File: config.mk
export PLATFORM = asap7
export DESIGN_NAME = s2p_deser
export DESIGN_NICKNAME = d
export VERILOG_FILES = /design/src/rtl/s2p_pkg.sv /design/src/rtl/s2p_lane_cnt.sv /design/src/rtl/s2p_deser.sv
export SDC_FILE = /design/constraint.sdc
export NUM_CORES = 1
export LEC_CHECK = 0
export BUFFER_PORTS_ARGS = -buffer_cell BUFx2_ASAP7_75t_R
export CORE_ASPECT_RATIO = 1.5
export CORE_MARGIN = 1
export CORE_UTILIZATION = 55
export CORNER = WC
export DETAILED_ROUTE_END_ITERATION = 6
export PLACE_DENSITY = 0.78
export SLEW_MARGIN = 20
export SYNTH_ARGS = -nofsm -noshare
export SYNTH_HDL_FRONTEND = slang
export SYNTH_SLANG_ARGS = --single-unit
export TNS_END_PERCENT = 1
File: constraint.sdc
# times in ps, capacitances in fF
create_clock -name clk -period 480 [get_ports clk]
set_input_delay 48 -clock clk [delete_from_list [all_inputs] [get_ports clk]]
set_output_delay 48 -clock clk [all_outputs]
set_load 2 [all_outputs]
File: src/rtl/s2p_pkg.sv
// Shared constants and helpers for the s2p_deser serial-to-parallel deserialiser.
package s2p_pkg;

   localparam int unsigned S2P_LANES_DEF = 4;
   localparam int unsigned S2P_WL_DEF    = 16;
   localparam int unsigned S2P_FRAME_DEF = 1024;

   function automatic int unsigned clog2(input int unsigned value);
      int unsigned width;
      width = 0;
      for (int unsigned i = 0; i < 32; i++) begin
         if ((64'd1 << i) < 64'(value)) width = i + 1;
      end
      return width;
   endfunction

   function automatic int unsigned bitrev(input int unsigned index, input int unsigned width);
      int unsigned result;
      result = 0;
      for (int unsigned i = 0; i < width; i++) begin
         if (index[i]) result = result | (32'd1 << (width - 1 - i));
      end
      return result;
   endfunction

endpackage

File: src/rtl/s2p_lane_cnt.sv
// Lane and group counters for s2p_deser, with frame-sync realignment and error pulse.
module s2p_lane_cnt
   import s2p_pkg::*;
#(
   parameter int unsigned LANES     = S2P_LANES_DEF,
   parameter int unsigned FRAME_LEN = S2P_FRAME_DEF,
   localparam int unsigned GROUPS   = FRAME_LEN / LANES,
   localparam int unsigned CNT_W    = clog2(LANES),
   localparam int unsigned GRP_W    = (GROUPS > 1) ? clog2(GROUPS) : 1
) (
   input  logic             clk,
   input  logic             rst,
   input  logic             in_valid,
   input  logic             in_sync,
   output logic [CNT_W-1:0] lane_cnt,
   output logic [GRP_W-1:0] grp_cnt,
   output logic             grp_done,
   output logic             grp_last,
   output logic             sync_err
);

   localparam logic [CNT_W-1:0] LAST_LANE = CNT_W'(LANES - 1);
   localparam logic [GRP_W-1:0] LAST_GRP  = GRP_W'(GROUPS - 1);

   // A sync sample always lands in lane 0, so with LANES >= 2 it never completes a group.
   always_comb begin
      grp_done = in_valid && !in_sync && (lane_cnt == LAST_LANE);
      grp_last = grp_done && (grp_cnt == LAST_GRP);
   end

   always_ff @(posedge clk or negedge rst) begin
      if (!rst) begin
         lane_cnt <= '0;
         grp_cnt  <= '0;
         sync_err <= 1'b0;
      end else begin
         sync_err <= in_valid && in_sync && (lane_cnt != '0);
         if (in_valid) begin
            if (in_sync) begin
               lane_cnt <= CNT_W'(1);
               grp_cnt  <= '0;
            end else begin
               lane_cnt <= (lane_cnt == LAST_LANE) ? '0 : lane_cnt + 1'b1;
               if (grp_done) begin
                  grp_cnt <= (grp_cnt == LAST_GRP) ? '0 : grp_cnt + 1'b1;
               end
            end
         end
      end
   end

endmodule

File: src/rtl/s2p_deser.sv
// Serial-to-parallel deserialiser for the FFT input datapath.
// Define S2P_BITREV_EN to emit each group in bit-reversed lane order.
module s2p_deser
   import s2p_pkg::*;
#(
   parameter int unsigned WORDLENGTH = S2P_WL_DEF,
   parameter int unsigned LANES      = S2P_LANES_DEF,
   parameter int unsigned FRAME_LEN  = S2P_FRAME_DEF,
   localparam int unsigned GROUPS    = FRAME_LEN / LANES,
   localparam int unsigned CNT_W     = clog2(LANES),
   localparam int unsigned GRP_W     = (GROUPS > 1) ? clog2(GROUPS) : 1
) (
   input  logic                        clk,
   input  logic                        rst,
   input  logic                        in_valid,
   input  logic                        in_sync,
   input  logic [WORDLENGTH-1:0]       data_in,
   output logic [LANES*WORDLENGTH-1:0] data_out,
   output logic                        out_valid,
   output logic                        out_last,
   output logic                        sync_err
);

   logic [CNT_W-1:0]            lane_cnt;
   logic [GRP_W-1:0]            grp_cnt_unused;
   logic                        grp_done;
   logic                        grp_last;
   logic [CNT_W-1:0]            wr_lane;
   logic [WORDLENGTH-1:0]       stage    [LANES];
   logic [WORDLENGTH-1:0]       grp_lane [LANES];
   logic [LANES*WORDLENGTH-1:0] grp_word;

   s2p_lane_cnt #(
      .LANES     (LANES),
      .FRAME_LEN (FRAME_LEN)
   ) u_lane_cnt (
      .clk      (clk),
      .rst      (rst),
      .in_valid (in_valid),
      .in_sync  (in_sync),
      .lane_cnt (lane_cnt),
      .grp_cnt  (grp_cnt_unused),
      .grp_done (grp_done),
      .grp_last (grp_last),
      .sync_err (sync_err)
   );

   assign wr_lane = in_sync ? '0 : lane_cnt;

   // The final sample bypasses staging so the group is emitted one cycle after it arrives.
   always_comb begin
      for (int unsigned k = 0; k < LANES; k++) begin
         grp_lane[k] = stage[k];
      end
      grp_lane[LANES-1] = data_in;
   end

   always_comb begin
      grp_word = '0;
      for (int unsigned k = 0; k < LANES; k++) begin
`ifdef S2P_BITREV_EN
         grp_word[k*WORDLENGTH +: WORDLENGTH] = grp_lane[CNT_W'(bitrev(k, CNT_W))];
`else
         grp_word[k*WORDLENGTH +: WORDLENGTH] = grp_lane[CNT_W'(k)];
`endif
      end
   end

   always_ff @(posedge clk or negedge rst) begin
      if (!rst) begin
         for (int unsigned k = 0; k < LANES; k++) begin
            stage[k] <= '0;
         end
      end else if (in_valid) begin
         stage[wr_lane] <= data_in;
      end
   end

   always_ff @(posedge clk or negedge rst) begin
      if (!rst) begin
         data_out  <= '0;
         out_valid <= 1'b0;
         out_last  <= 1'b0;
      end else begin
         out_valid <= grp_done;
         out_last  <= grp_last;
         if (grp_done) begin
            data_out <= grp_word;
         end
      end
   end

endmodule

File: asap7_excerpts/config.mk
# Some lines of asap7/config.mk
# A value set with ?= is a default, which the design's own settings replace.
export DONT_USE_CELLS          = *x1p*_ASAP7* *xp*_ASAP7*
export DONT_USE_CELLS          += SDF* ICG*
export IO_PLACER_H             ?= M4
export IO_PLACER_V             ?= M5
export MIN_ROUTING_LAYER       ?= M2
export MIN_CLK_ROUTING_LAYER   ?= M4
export MAX_ROUTING_LAYER       ?= M7
File: asap7_excerpts/tech.lef
# Some lines of asap7/lef/asap7_tech_1x_201209.lef
LAYER M1
  TYPE ROUTING ;
  DIRECTION VERTICAL ;
  PITCH 0.036 ;
  WIDTH 0.018 ;
END M1
LAYER M2
  TYPE ROUTING ;
  DIRECTION HORIZONTAL ;
  WIDTH 0.018 ;
  PITCH 0.045 0.036 ;
END M2
LAYER M3
  TYPE ROUTING ;
  DIRECTION VERTICAL ;
  PITCH 0.036 ;
  WIDTH 0.018 ;
END M3
LAYER M4
  TYPE ROUTING ;
  DIRECTION HORIZONTAL ;
  PITCH 0.048 ;
  WIDTH 0.024 ;
END M4
LAYER M5
  TYPE ROUTING ;
  DIRECTION VERTICAL ;
  PITCH 0.048 ;
  WIDTH 0.024 ;
END M5
LAYER M6
  TYPE ROUTING ;
  DIRECTION HORIZONTAL ;
  PITCH 0.064 ;
  WIDTH 0.032 ;
END M6
LAYER M7
  TYPE ROUTING ;
  DIRECTION VERTICAL ;
  PITCH 0.064 ;
  WIDTH 0.032 ;
  TYPE ROUTING ;
  DIRECTION VERTICAL ;
END M7
# Some lines of asap7/lef/asap7sc7p5t_28_R_1x_220121a.lef
SITE asap7sc7p5t
  CLASS CORE ;
  SIZE 0.054 BY 0.270 ;
END asap7sc7p5t
File: asap7_excerpts/setRC.tcl
# Some lines of asap7/setRC.tcl
# Resistance in kohm and capacitance in fF, per um of wire. Final timing uses extracted values instead.
set_layer_rc -layer M2 -resistance 4.62311E-02 -capacitance 1.84542E-01
set_layer_rc -layer M3 -resistance 3.63251E-02 -capacitance 1.53955E-01
set_layer_rc -layer M4 -resistance 2.03083E-02 -capacitance 1.89434E-01
set_layer_rc -layer M5 -resistance 1.93005E-02 -capacitance 1.71593E-01
set_layer_rc -layer M6 -resistance 1.18619E-02 -capacitance 1.76146E-01
set_layer_rc -layer M7 -resistance 1.25311E-02 -capacitance 1.47030E-01
set_wire_rc -signal -resistance 3.23151E-02 -capacitance 1.73323E-01
set_wire_rc -clock -resistance 5.13971E-02 -capacitance 1.44549E-01
File: asap7_excerpts/cells.lib
/* Excerpt of the cell library that the flow read, with its values unchanged. Cells: for some kinds
   of gate, the type with the most instances after synthesis. It also covers part of the worst setup
   path after synthesis. Delay tables are given for some arcs of that path, cut to the rows and
   columns near its slews and loads. The other tables are samples, cut to their first index points.
   All files have the units and conditions of the first. Other cells, attributes and tables are
   omitted. */
/* asap7/lib/NLDM/asap7sc7p5t_INVBUF_RVT_SS_nldm_220122.lib.gz */
library (asap7sc7p5t_INVBUF_RVT_SS_nldm_211120) {
  delay_model : table_lookup;
  capacitive_load_unit (1,ff);
  leakage_power_unit : "1pW";
  time_unit : "1ps";
  voltage_unit : "1V";
  nom_temperature : 100;
  nom_voltage : 0.63;
  operating_conditions (PVT_0P63V_100C) {
    process : 1;
    temperature : 100;
    voltage : 0.63;
  }
  lu_table_template (delay_template_7x7_x1) {
    variable_1 : input_net_transition;
    variable_2 : total_output_net_capacitance;
  }
  cell (BUFx4f_ASAP7_75t_R) {
    area : 0.11664;
    pin (Y) {
      direction : output;
      function : "A";
      timing () {
        related_pin : "A";
        timing_sense : positive_unate;
        timing_type : combinational;
        cell_rise (delay_template_7x7_x1) {
          index_1 ("10, 20, 40, 80");
          index_2 ("2.88, 5.76");
          values ( \
            "24.9774, 30.2299", \
            "28.7591, 34.0013", \
            "35.4443, 40.6857", \
            "44.9828, 50.3963" \
          );
        }
      }
    }
    pin (A) {
      direction : input;
      capacitance : 0.948612;
    }
  }
  cell (BUFx6f_ASAP7_75t_R) {
    area : 0.1458;
    pin (Y) {
      direction : output;
      function : "A";
      timing () {
        related_pin : "A";
        timing_sense : positive_unate;
        timing_type : combinational;
        cell_rise (delay_template_7x7_x1) {
          index_1 ("20, 40, 80");
          index_2 ("5.76, 11.52, 23.04");
          values ( \
            "29.8465, 36.5101, 49.2132", \
            "36.4116, 43.1712, 55.8653", \
            "45.89, 52.7456, 65.4894" \
          );
        }
      }
    }
    pin (A) {
      direction : input;
      capacitance : 1.11924;
    }
  }
  cell (INVx1_ASAP7_75t_R) {
    area : 0.04374;
    leakage_power () {
      value : 707.158;
    }
    pin (Y) {
      direction : output;
      function : "!A";
    }
    pin (A) {
      direction : input;
      capacitance : 0.578766;
    }
  }
  cell (INVx4_ASAP7_75t_R) {
    area : 0.08748;
    pin (Y) {
      direction : output;
      function : "!A";
      timing () {
        related_pin : "A";
        timing_sense : negative_unate;
        timing_type : combinational;
        cell_rise (delay_template_7x7_x1) {
          index_1 ("20, 40, 80");
          index_2 ("2.88, 5.76, 11.52");
          values ( \
            "14.5135, 19.4828, 28.7898", \
            "19.2144, 26.0585, 36.3191", \
            "25.3503, 34.9555, 49.2317" \
          );
        }
      }
    }
    pin (A) {
      direction : input;
      capacitance : 2.17094;
    }
  }
}
/* asap7/lib/NLDM/asap7sc7p5t_OA_RVT_SS_nldm_211120.lib.gz */
library (asap7sc7p5t_OA_RVT_SS_nldm_211120) {
  lu_table_template (delay_template_7x7_x1) {
    variable_1 : input_net_transition;
    variable_2 : total_output_net_capacitance;
  }
  power_lut_template (power_template_7x7_x1) {
    variable_1 : input_transition_time;
    variable_2 : total_output_net_capacitance;
  }
  cell (OA21x2_ASAP7_75t_R) {
    area : 0.10206;
    leakage_power () {
      value : 2495.68;
    }
    pin (Y) {
      direction : output;
      function : "(A1 * B) + (A2 * B)";
      timing () {
        related_pin : "A2";
        timing_sense : positive_unate;
        timing_type : combinational;
        cell_rise (delay_template_7x7_x1) {
          index_1 ("20, 40");
          index_2 ("1.44, 2.88");
          values ( \
            "34.4244, 40.1702", \
            "40.7443, 46.4653" \
          );
        }
      }
      internal_power () {
        related_pin : "B";
        when : "(!A1 * A2)";
        rise_power (power_template_7x7_x1) {
          index_1 ("5, 10");
          index_2 ("1.44, 2.88, 5.76");
          values ( \
            "0.137654, 0.143701, 0.149335", \
            "0.135728, 0.141562, 0.147293" \
          );
        }
      }
    }
    pin (A1) {
      direction : input;
      capacitance : 0.513005;
    }
    pin (A2) {
      direction : input;
      capacitance : 0.542924;
    }
    pin (B) {
      direction : input;
      capacitance : 0.531608;
    }
  }
}
/* asap7/lib/NLDM/asap7sc7p5t_SEQ_RVT_SS_nldm_220123.lib */
library (asap7sc7p5t_SEQ_RVT_SS_nldm_220123) {
  lu_table_template (delay_template_7x7) {
    variable_1 : input_net_transition;
    variable_2 : total_output_net_capacitance;
  }
  power_lut_template (passive_power_template_7x1) {
    variable_1 : input_transition_time;
  }
  cell (DFFASRHQNx1_ASAP7_75t_R) {
    area : 0.37908;
    leakage_power () {
      value : 4004.39;
    }
    pin (QN) {
      direction : output;
      function : "IQN";
      timing () {
        related_pin : "CLK";
        timing_sense : non_unate;
        timing_type : rising_edge;
        cell_fall (delay_template_7x7) {
          index_1 ("5, 10");
          index_2 ("2.88, 5.76, 11.52");
          values ( \
            "103.894, 124.444, 157.11", \
            "105.75, 126.286, 158.988" \
          );
        }
      }
    }
    pin (CLK) {
      direction : input;
      capacitance : 0.433982;
      internal_power () {
        when : "(!D * !RESETN * !SETN * !QN)";
        rise_power (passive_power_template_7x1) {
          index_1 ("5, 10");
          values ( \
            "0.212268, 0.210696" \
          );
        }
      }
    }
    pin (D) {
      direction : input;
      capacitance : 0.527811;
    }
    pin (RESETN) {
      direction : input;
      capacitance : 0.704025;
    }
    pin (SETN) {
      direction : input;
      capacitance : 1.02641;
    }
    ff (IQN,IQNN) {
      clear : "!SETN";
      clocked_on : "CLK";
      next_state : "!D";
      preset : "!RESETN";
    }
  }
}
/* asap7/lib/NLDM/asap7sc7p5t_SIMPLE_RVT_SS_nldm_211120.lib.gz */
library (asap7sc7p5t_SIMPLE_RVT_SS_nldm_211120) {
  lu_table_template (delay_template_7x7_x1) {
    variable_1 : input_net_transition;
    variable_2 : total_output_net_capacitance;
  }
  cell (NAND2x1_ASAP7_75t_R) {
    area : 0.08748;
    leakage_power () {
      value : 1019.9;
    }
    pin (Y) {
      direction : output;
      function : "(!A) + (!B)";
    }
    pin (A) {
      direction : input;
      capacitance : 0.924899;
    }
    pin (B) {
      direction : input;
      capacitance : 0.924444;
    }
  }
  cell (OR2x2_ASAP7_75t_R) {
    area : 0.08748;
    pin (Y) {
      direction : output;
      function : "(A) + (B)";
      timing () {
        related_pin : "A";
        timing_sense : positive_unate;
        timing_type : combinational;
        cell_fall (delay_template_7x7_x1) {
          index_1 ("40, 80");
          index_2 ("1.44, 2.88");
          values ( \
            "44.2834, 49.4875", \
            "52.104, 57.5934" \
          );
        }
      }
    }
    pin (A) {
      direction : input;
      capacitance : 0.473034;
    }
    pin (B) {
      direction : input;
      capacitance : 0.486821;
    }
  }
}
-- Word-level counts from Yosys, hierarchy flattened
Index checks and enable logic that the tools add are counted.
W data, S select, Z words.
- register bits: 141
- bits of input ports: 20
- output and inout bits: 67
- logic and storage cells: 36
- add/sub/neg operators: 2
- magnitude comparators: 2
- eq/ne operators: 2
- muxes and demuxes: 9
- bitwise logic cells: 1
- reductions and logical operators: 10
- operator list (kind ; number):
    $bwmux W64 ; 1
    $demux W16 S2 ; 1
    $mux W8 ; 3
    $mux W16 ; 1
    $add A8 B1 Y8 const B ; 1
    $eq A8 B8 Y1 const B ; 1
    $logic_and A1 B1 Y1 ; 6
    $mux W2 ; 3
    $reduce_bool A2 Y1 ; 2
    $ge A3 B3 Y1 const B ; 1
    $lt A3 B1 Y1 const B ; 1
    $not A2 Y3 ; 1
    $add A2 B1 Y2 const B ; 1
    $eq A2 B2 Y1 const B ; 1
    $reduce_and A2 Y1 ; 1
    $logic_not A1 Y1 ; 1

-- Depth between registers and ports, before layout
- depth in word-level cells: 7
- gate-level depth with buffers: 6
- gate-level depth less buffers: 5

-- Hierarchy
From an unflattened synthesis, not the netlist that was laid out.
- cells, all modules: 539
- area total of the unflattened synthesis: 82.319 sq um
- modules (own cells, without submodules) (module ; instances ; cells an instance ; area an instance (sq um) ; sequential area each (sq um)):
    s2p_deser ; 1 ; 477 ; 73.819 ; 43.215
    s2p_lane_cnt ; 1 ; 62 ; 8.500 ; 4.170

-- Worst setup path after synthesis
Ideal clock, no wire load.
- kind: reg-to-reg
- from: reg u_lane_cnt.lane_cnt[1]
- to: reg data_out[0]
- arrival: 361.8 ps
- required time: 445.9 ps
- slack: 84.1 ps
- stages on the path, launching flop included: 7
- path buffers: 2
- path through: DFFASRHQNx1 OR2x2 OR3x2 INVx4 BUFx6f BUFx4f OA21x2
- word-level cells in the longest chain between the ends: 2
- RTL lines (item ; RTL line ; text):
    start, declared ; s2p_lane_cnt.sv:15 ; output logic [CNT_W-1:0] lane_cnt,
    start signal, assigned ; s2p_lane_cnt.sv:43 ; lane_cnt <= (lane_cnt == LAST_LANE) ? '0 : lane_cnt + 1'b1;
    $eq A2 B2 Y1 ; s2p_lane_cnt.sv:27 ; grp_done = in_valid && !in_sync && (lane_cnt == LAST_LANE);
    $logic_and A1 B1 Y1 ; s2p_lane_cnt.sv:27 ;
    end signal, assigned ; s2p_deser.sv:88 ; data_out <= grp_word;
    end, declared ; s2p_deser.sv:18 ; output logic [LANES*WORDLENGTH-1:0] data_out,
No other way between the ends.
A chain may end at the register's enable or synchronous reset.

-- Final worst setup path
- from: reg u_lane_cnt.lane_cnt[0]
- to: reg data_out[35]
Same word-level chain as after synthesis.

-- Use of the excerpt's cells after synthesis
- instances and area (cell type ; number ; total area (sq um)):
    DFFASRHQNx1 ; 125 ; 47.385
    OA21x2 ; 86 ; 8.777
    NAND2x1 ; 83 ; 7.261
    INVx1 ; 72 ; 3.149
    BUFx6f ; 3 ; 0.437
    BUFx4f ; 2 ; 0.233
    OR2x2 ; 2 ; 0.175
    INVx4 ; 1 ; 0.087
    other types (14) ; 113 ; 10.119
    all cells ; 487 ; 77.624

-- Cell delays on the worst setup path before layout
Ideal clock, no wire load.
- kind: reg-to-reg
- clock arrival at the launching flip-flop: 0.0 ps
- arcs (cell type ; timing arc ; edges ; input slew (ps) ; fanout ; load (fF) ; arc delay (ps)):
    DFFASRHQNx1 ; CLK to QN ; rise to fall ; 0.0 ; 5 ; 3.51 ; 106.6
    OR2x2 ; A to Y ; fall to fall ; 66.0 ; 4 ; 2.56 ; 53.6
    OR3x2 ; C to Y ; fall to fall ; 24.4 ; 6 ; 5.22 ; 72.9
    INVx4 ; A to Y ; fall to rise ; 42.6 ; 9 ; 6.19 ; 27.4
    BUFx6f ; A to Y ; rise to rise ; 32.7 ; 10 ; 6.47 ; 34.8
    BUFx4f ; A to Y ; rise to rise ; 22.0 ; 10 ; 5.43 ; 34.1
    OA21x2 ; A2 to Y ; rise to rise ; 25.3 ; 1 ; 0.53 ; 32.5
- arrival: 361.8 ps
- required time: 445.9 ps
- slack: 84.1 ps

==> flow_metrics.tcl <==
set metrics [dict create \
    critPathArrivalTime_ps 517 \
    start_util_pct 56.1 \
    synth-adder-area-share_pct 0 \
    maxCapViolations 0 \
    die_x_um 11.7 \
    setup_viol 0 \
    grt_pass1_wl_mm 2.43 \
    place_area_um2 91.5 \
    drt-initial-drc-count 76 \
    clockRootBuffer "BUFx4" \
    grt.overflow.total 0 \
    skew_ps 8.42 \
    final_cell_mix "140 x BUFx2, 125 x DFFASRHQNx1, 125 x TIEHIx1, 86 x OA21x2, 83 x NAND2x1" \
    routed-wl-m3_um 845 \
    cts_buffer_depth 2 \
    core_area_um2 138 \
    timing.rr.start "u_lane_cnt.lane_cnt[0]" \
    syn_area_um2 77.6 \
    pwr-share-seq_pct 42.3 \
    synth_compound_area_share_pct 17.1 \
    placed_cells 791 \
    endpoint_kind "register" \
    clk_latency_ps 121 \
    routed_wl_mm 1.49 \
    vdd_drop_max_mv 3.80 \
    routedWlPerCell_um 1.72 \
    combPwrFrac_pct 31.3 \
    htree_levels 4 \
    vias 5148 \
    synth_seq_area_share_pct 61.0 \
    grt_usage_pct 9.72 \
    final_common_cell "BUFx2" \
    fp-row-count 53 \
    hold_path.class "in2async" \
    die_h_um 16.5 \
    fin_crit_ps 432 \
    synth_xor_area_share_pct 0 \
    ys_types 22 \
    period_share_pct 89.9 \
    ant_nets 0 \
    ff2ff_path_depth 5 \
    layout.nets 771 \
    cts_setup_buffers 0 \
    syn_inst 487 \
    grt_max_degree 68 \
    netSwitchingFraction_pct 29.3 \
    critPathTopFamily "buffers and inverters" \
    firstDrtPassIters 3 \
    routed_via_density 5.92 \
    cp_max_fo 41 \
    ys_ff_latch 125 \
    clkTransAtPathRegs_ps 21 \
    antenna_cells 0 \
    wl_m4_um 123 \
    drive_above_1_share_pct 37.2 \
    grt_pass1_vias 4917 \
    status "finished, final reports clean" \
    synth_comb_area_leader "compound AO/OA/AOI/OAI gates" \
    required_ps 565 \
    worst_pin_slew_ps 166 \
    crit_slowest_cell "DFFASRHQNx1" \
    dieArea_um2 194 \
    critPathBufInv 2 \
    final_cells 869 \
    dpl.hpwl_mm 1.05 \
    p_per_area_mw_per_mm2 9600 \
    area_growth_pct 29.1 \
    rrSetupSlack_ps 48 \
    critPathKind "reg2reg" \
    yosysWarnings 1 \
    hold_viol 0 \
    design_area_um2 100 \
    finalMaxSlewViolations 0 \
    portBuffers 86 \
    fin_util_pct 72.5 \
    cts_inserted_buffers 17 \
    synth-simple-area-share_pct 14.8 \
    synth.avg_cell_area_um2 0.159 \
    worstPathCellList "OR2x2 > OR3x2 > INVx5 > BUFx5 > OA21x2" \
    switching_power_w 0.000282 \
    wl_m2_um 460 \
    route.detailed.drc 0 \
    rsz0062_at_grt "false" \
    setup_tns_ps 0 \
    num_io_pins 87 \
    numClockSinks 125 \
    pwr-share-clk_pct 26.3 \
    max_stage_delay_ps 91 \
    p_int_w 0.000680 \
    crit_path_start_kind "register" \
    place.gp.congestion 0.567 \
    r2r_end "data_out[35]" \
    cts_tree "done" \
    max_clock_freq_mhz 2320 \
    leakage_nw 925 \
    relSlewSlack_pct 48.3 \
]
[registers in the layout, indices dropped and copies added (netlist names)]
register / count
data_out: 64
out_valid: 1
u_lane_cnt.grp_cnt: 8
u_lane_cnt.lane_cnt: 2
out_last: 1
grp_lane: 48
u_lane_cnt.sync_err: 1
[worst min-delay path, cell delays in order]
cell,delay (ps)
BUFx2,19
BUFx2,23
BUFx5,32
BUFx6f,44
[routing by layer]
layer | share of wire, % | GRT usage, % | vias to the layer above
M4 | 8.2 | 2.78 | 61
M5 | 4.4 | 3.62 | 0
M3 | 57 | 21.7 | 317
M6 | 0 | 0 | 0
M2 | 31 | 19.2 | 2843
M7 | 0 | 0 | -
M1 | - | - | 1927
[cell families (layout without fill, tap and decap cells)]
logic type / count (synthesis) / count (layout)
AO/OA/AOI/OAI: 133 / 133
buffers and inverters: 98 / 250
flip-flops: 125 / 125
other: 1 / 125
AND/OR/NAND/NOR: 130 / 130
[worst max-delay path by stage]
stage                   end  slack (ps)  cells after the start              startpoint
2_1_floorplan   data_out[0]          84                      6  u_lane_cnt.lane_cnt[1]
4_1_cts        data_out[35]          52                      5  u_lane_cnt.lane_cnt[1]
6_report       data_out[35]          48                      5  u_lane_cnt.lane_cnt[0]
3_5_place_dp   data_out[34]          58                      5  u_lane_cnt.lane_cnt[1]
5_1_grt        data_out[35]          36                      5  u_lane_cnt.lane_cnt[0]
3_3_place_gp   data_out[34]          64                      5  u_lane_cnt.lane_cnt[0]
[Yosys cell counts]
cell	number	area share [%]
AND2x2	17	1.9
AND3x1	1	0.11
AO21x1	36	4.1
AOI21x1	3	0.45
AOI22x1	1	0.19
BUFx2	13	1.2
BUFx3	7	0.79
BUFx4f	2	0.30
BUFx6f	3	0.56
DFFASRHQNx1	125	61
INVx1	72	4.1
INVx4	1	0.11
NAND2x1	83	9.4
NOR2x1	16	1.8
OA21x2	86	11
OAI21x1	6	0.90
OAI22x1	1	0.19
OR2x2	2	0.23
OR3x1	5	0.56
OR3x2	1	0.13
OR4x1	5	0.66
TIEHIx1	1	0.056
[area by class of cell]
type / instances / area, um^2
clock buffers: 28 / 4.93
clock inverters: 3 / 0.233
fillers: 701 / 38.1
inverters: 73 / 3.25
multi-input cells: 263 / 24.7
flip-flops and latches: 125 / 47.4
well taps: 106 / 3.09
tie cells: 125 / 5.47
repair buffers: 146 / 11.2
[power groups by stage]
stage | registers (W) | clock network [W] | logic, W
after floorplan | 0.000404 | 0 | 0.000207
after global placement | 0.000411 | 0 | 0.000293
after detailed placement | 0.000412 | 0 | 0.000297
after CTS | 0.000408 | 0.000255 | 0.000304
after global routing | 0.000412 | 0.000262 | 0.000318
final | 0.000407 | 0.000254 | 0.000302
[through the flow]
step	power, W	setup WS (ps)	hold WS (ps)
5_1_grt	0.000992	35.8	2.40
3_5_place_dp	0.000709	58.2	76.1
2_1_floorplan	0.000611	84.1	19.8
3_3_place_gp	0.000704	64.2	75.1
6_report	0.000962	48.3	2.53
4_1_cts	0.000967	51.6	0.185
[timing repair]
item                                   4_1_cts  5_1_grt
endpoints found under the hold margin      134        6
hold buffers                                44        3
setup endpoints to repair                    0        0
(Power assumes the default switching activity.)
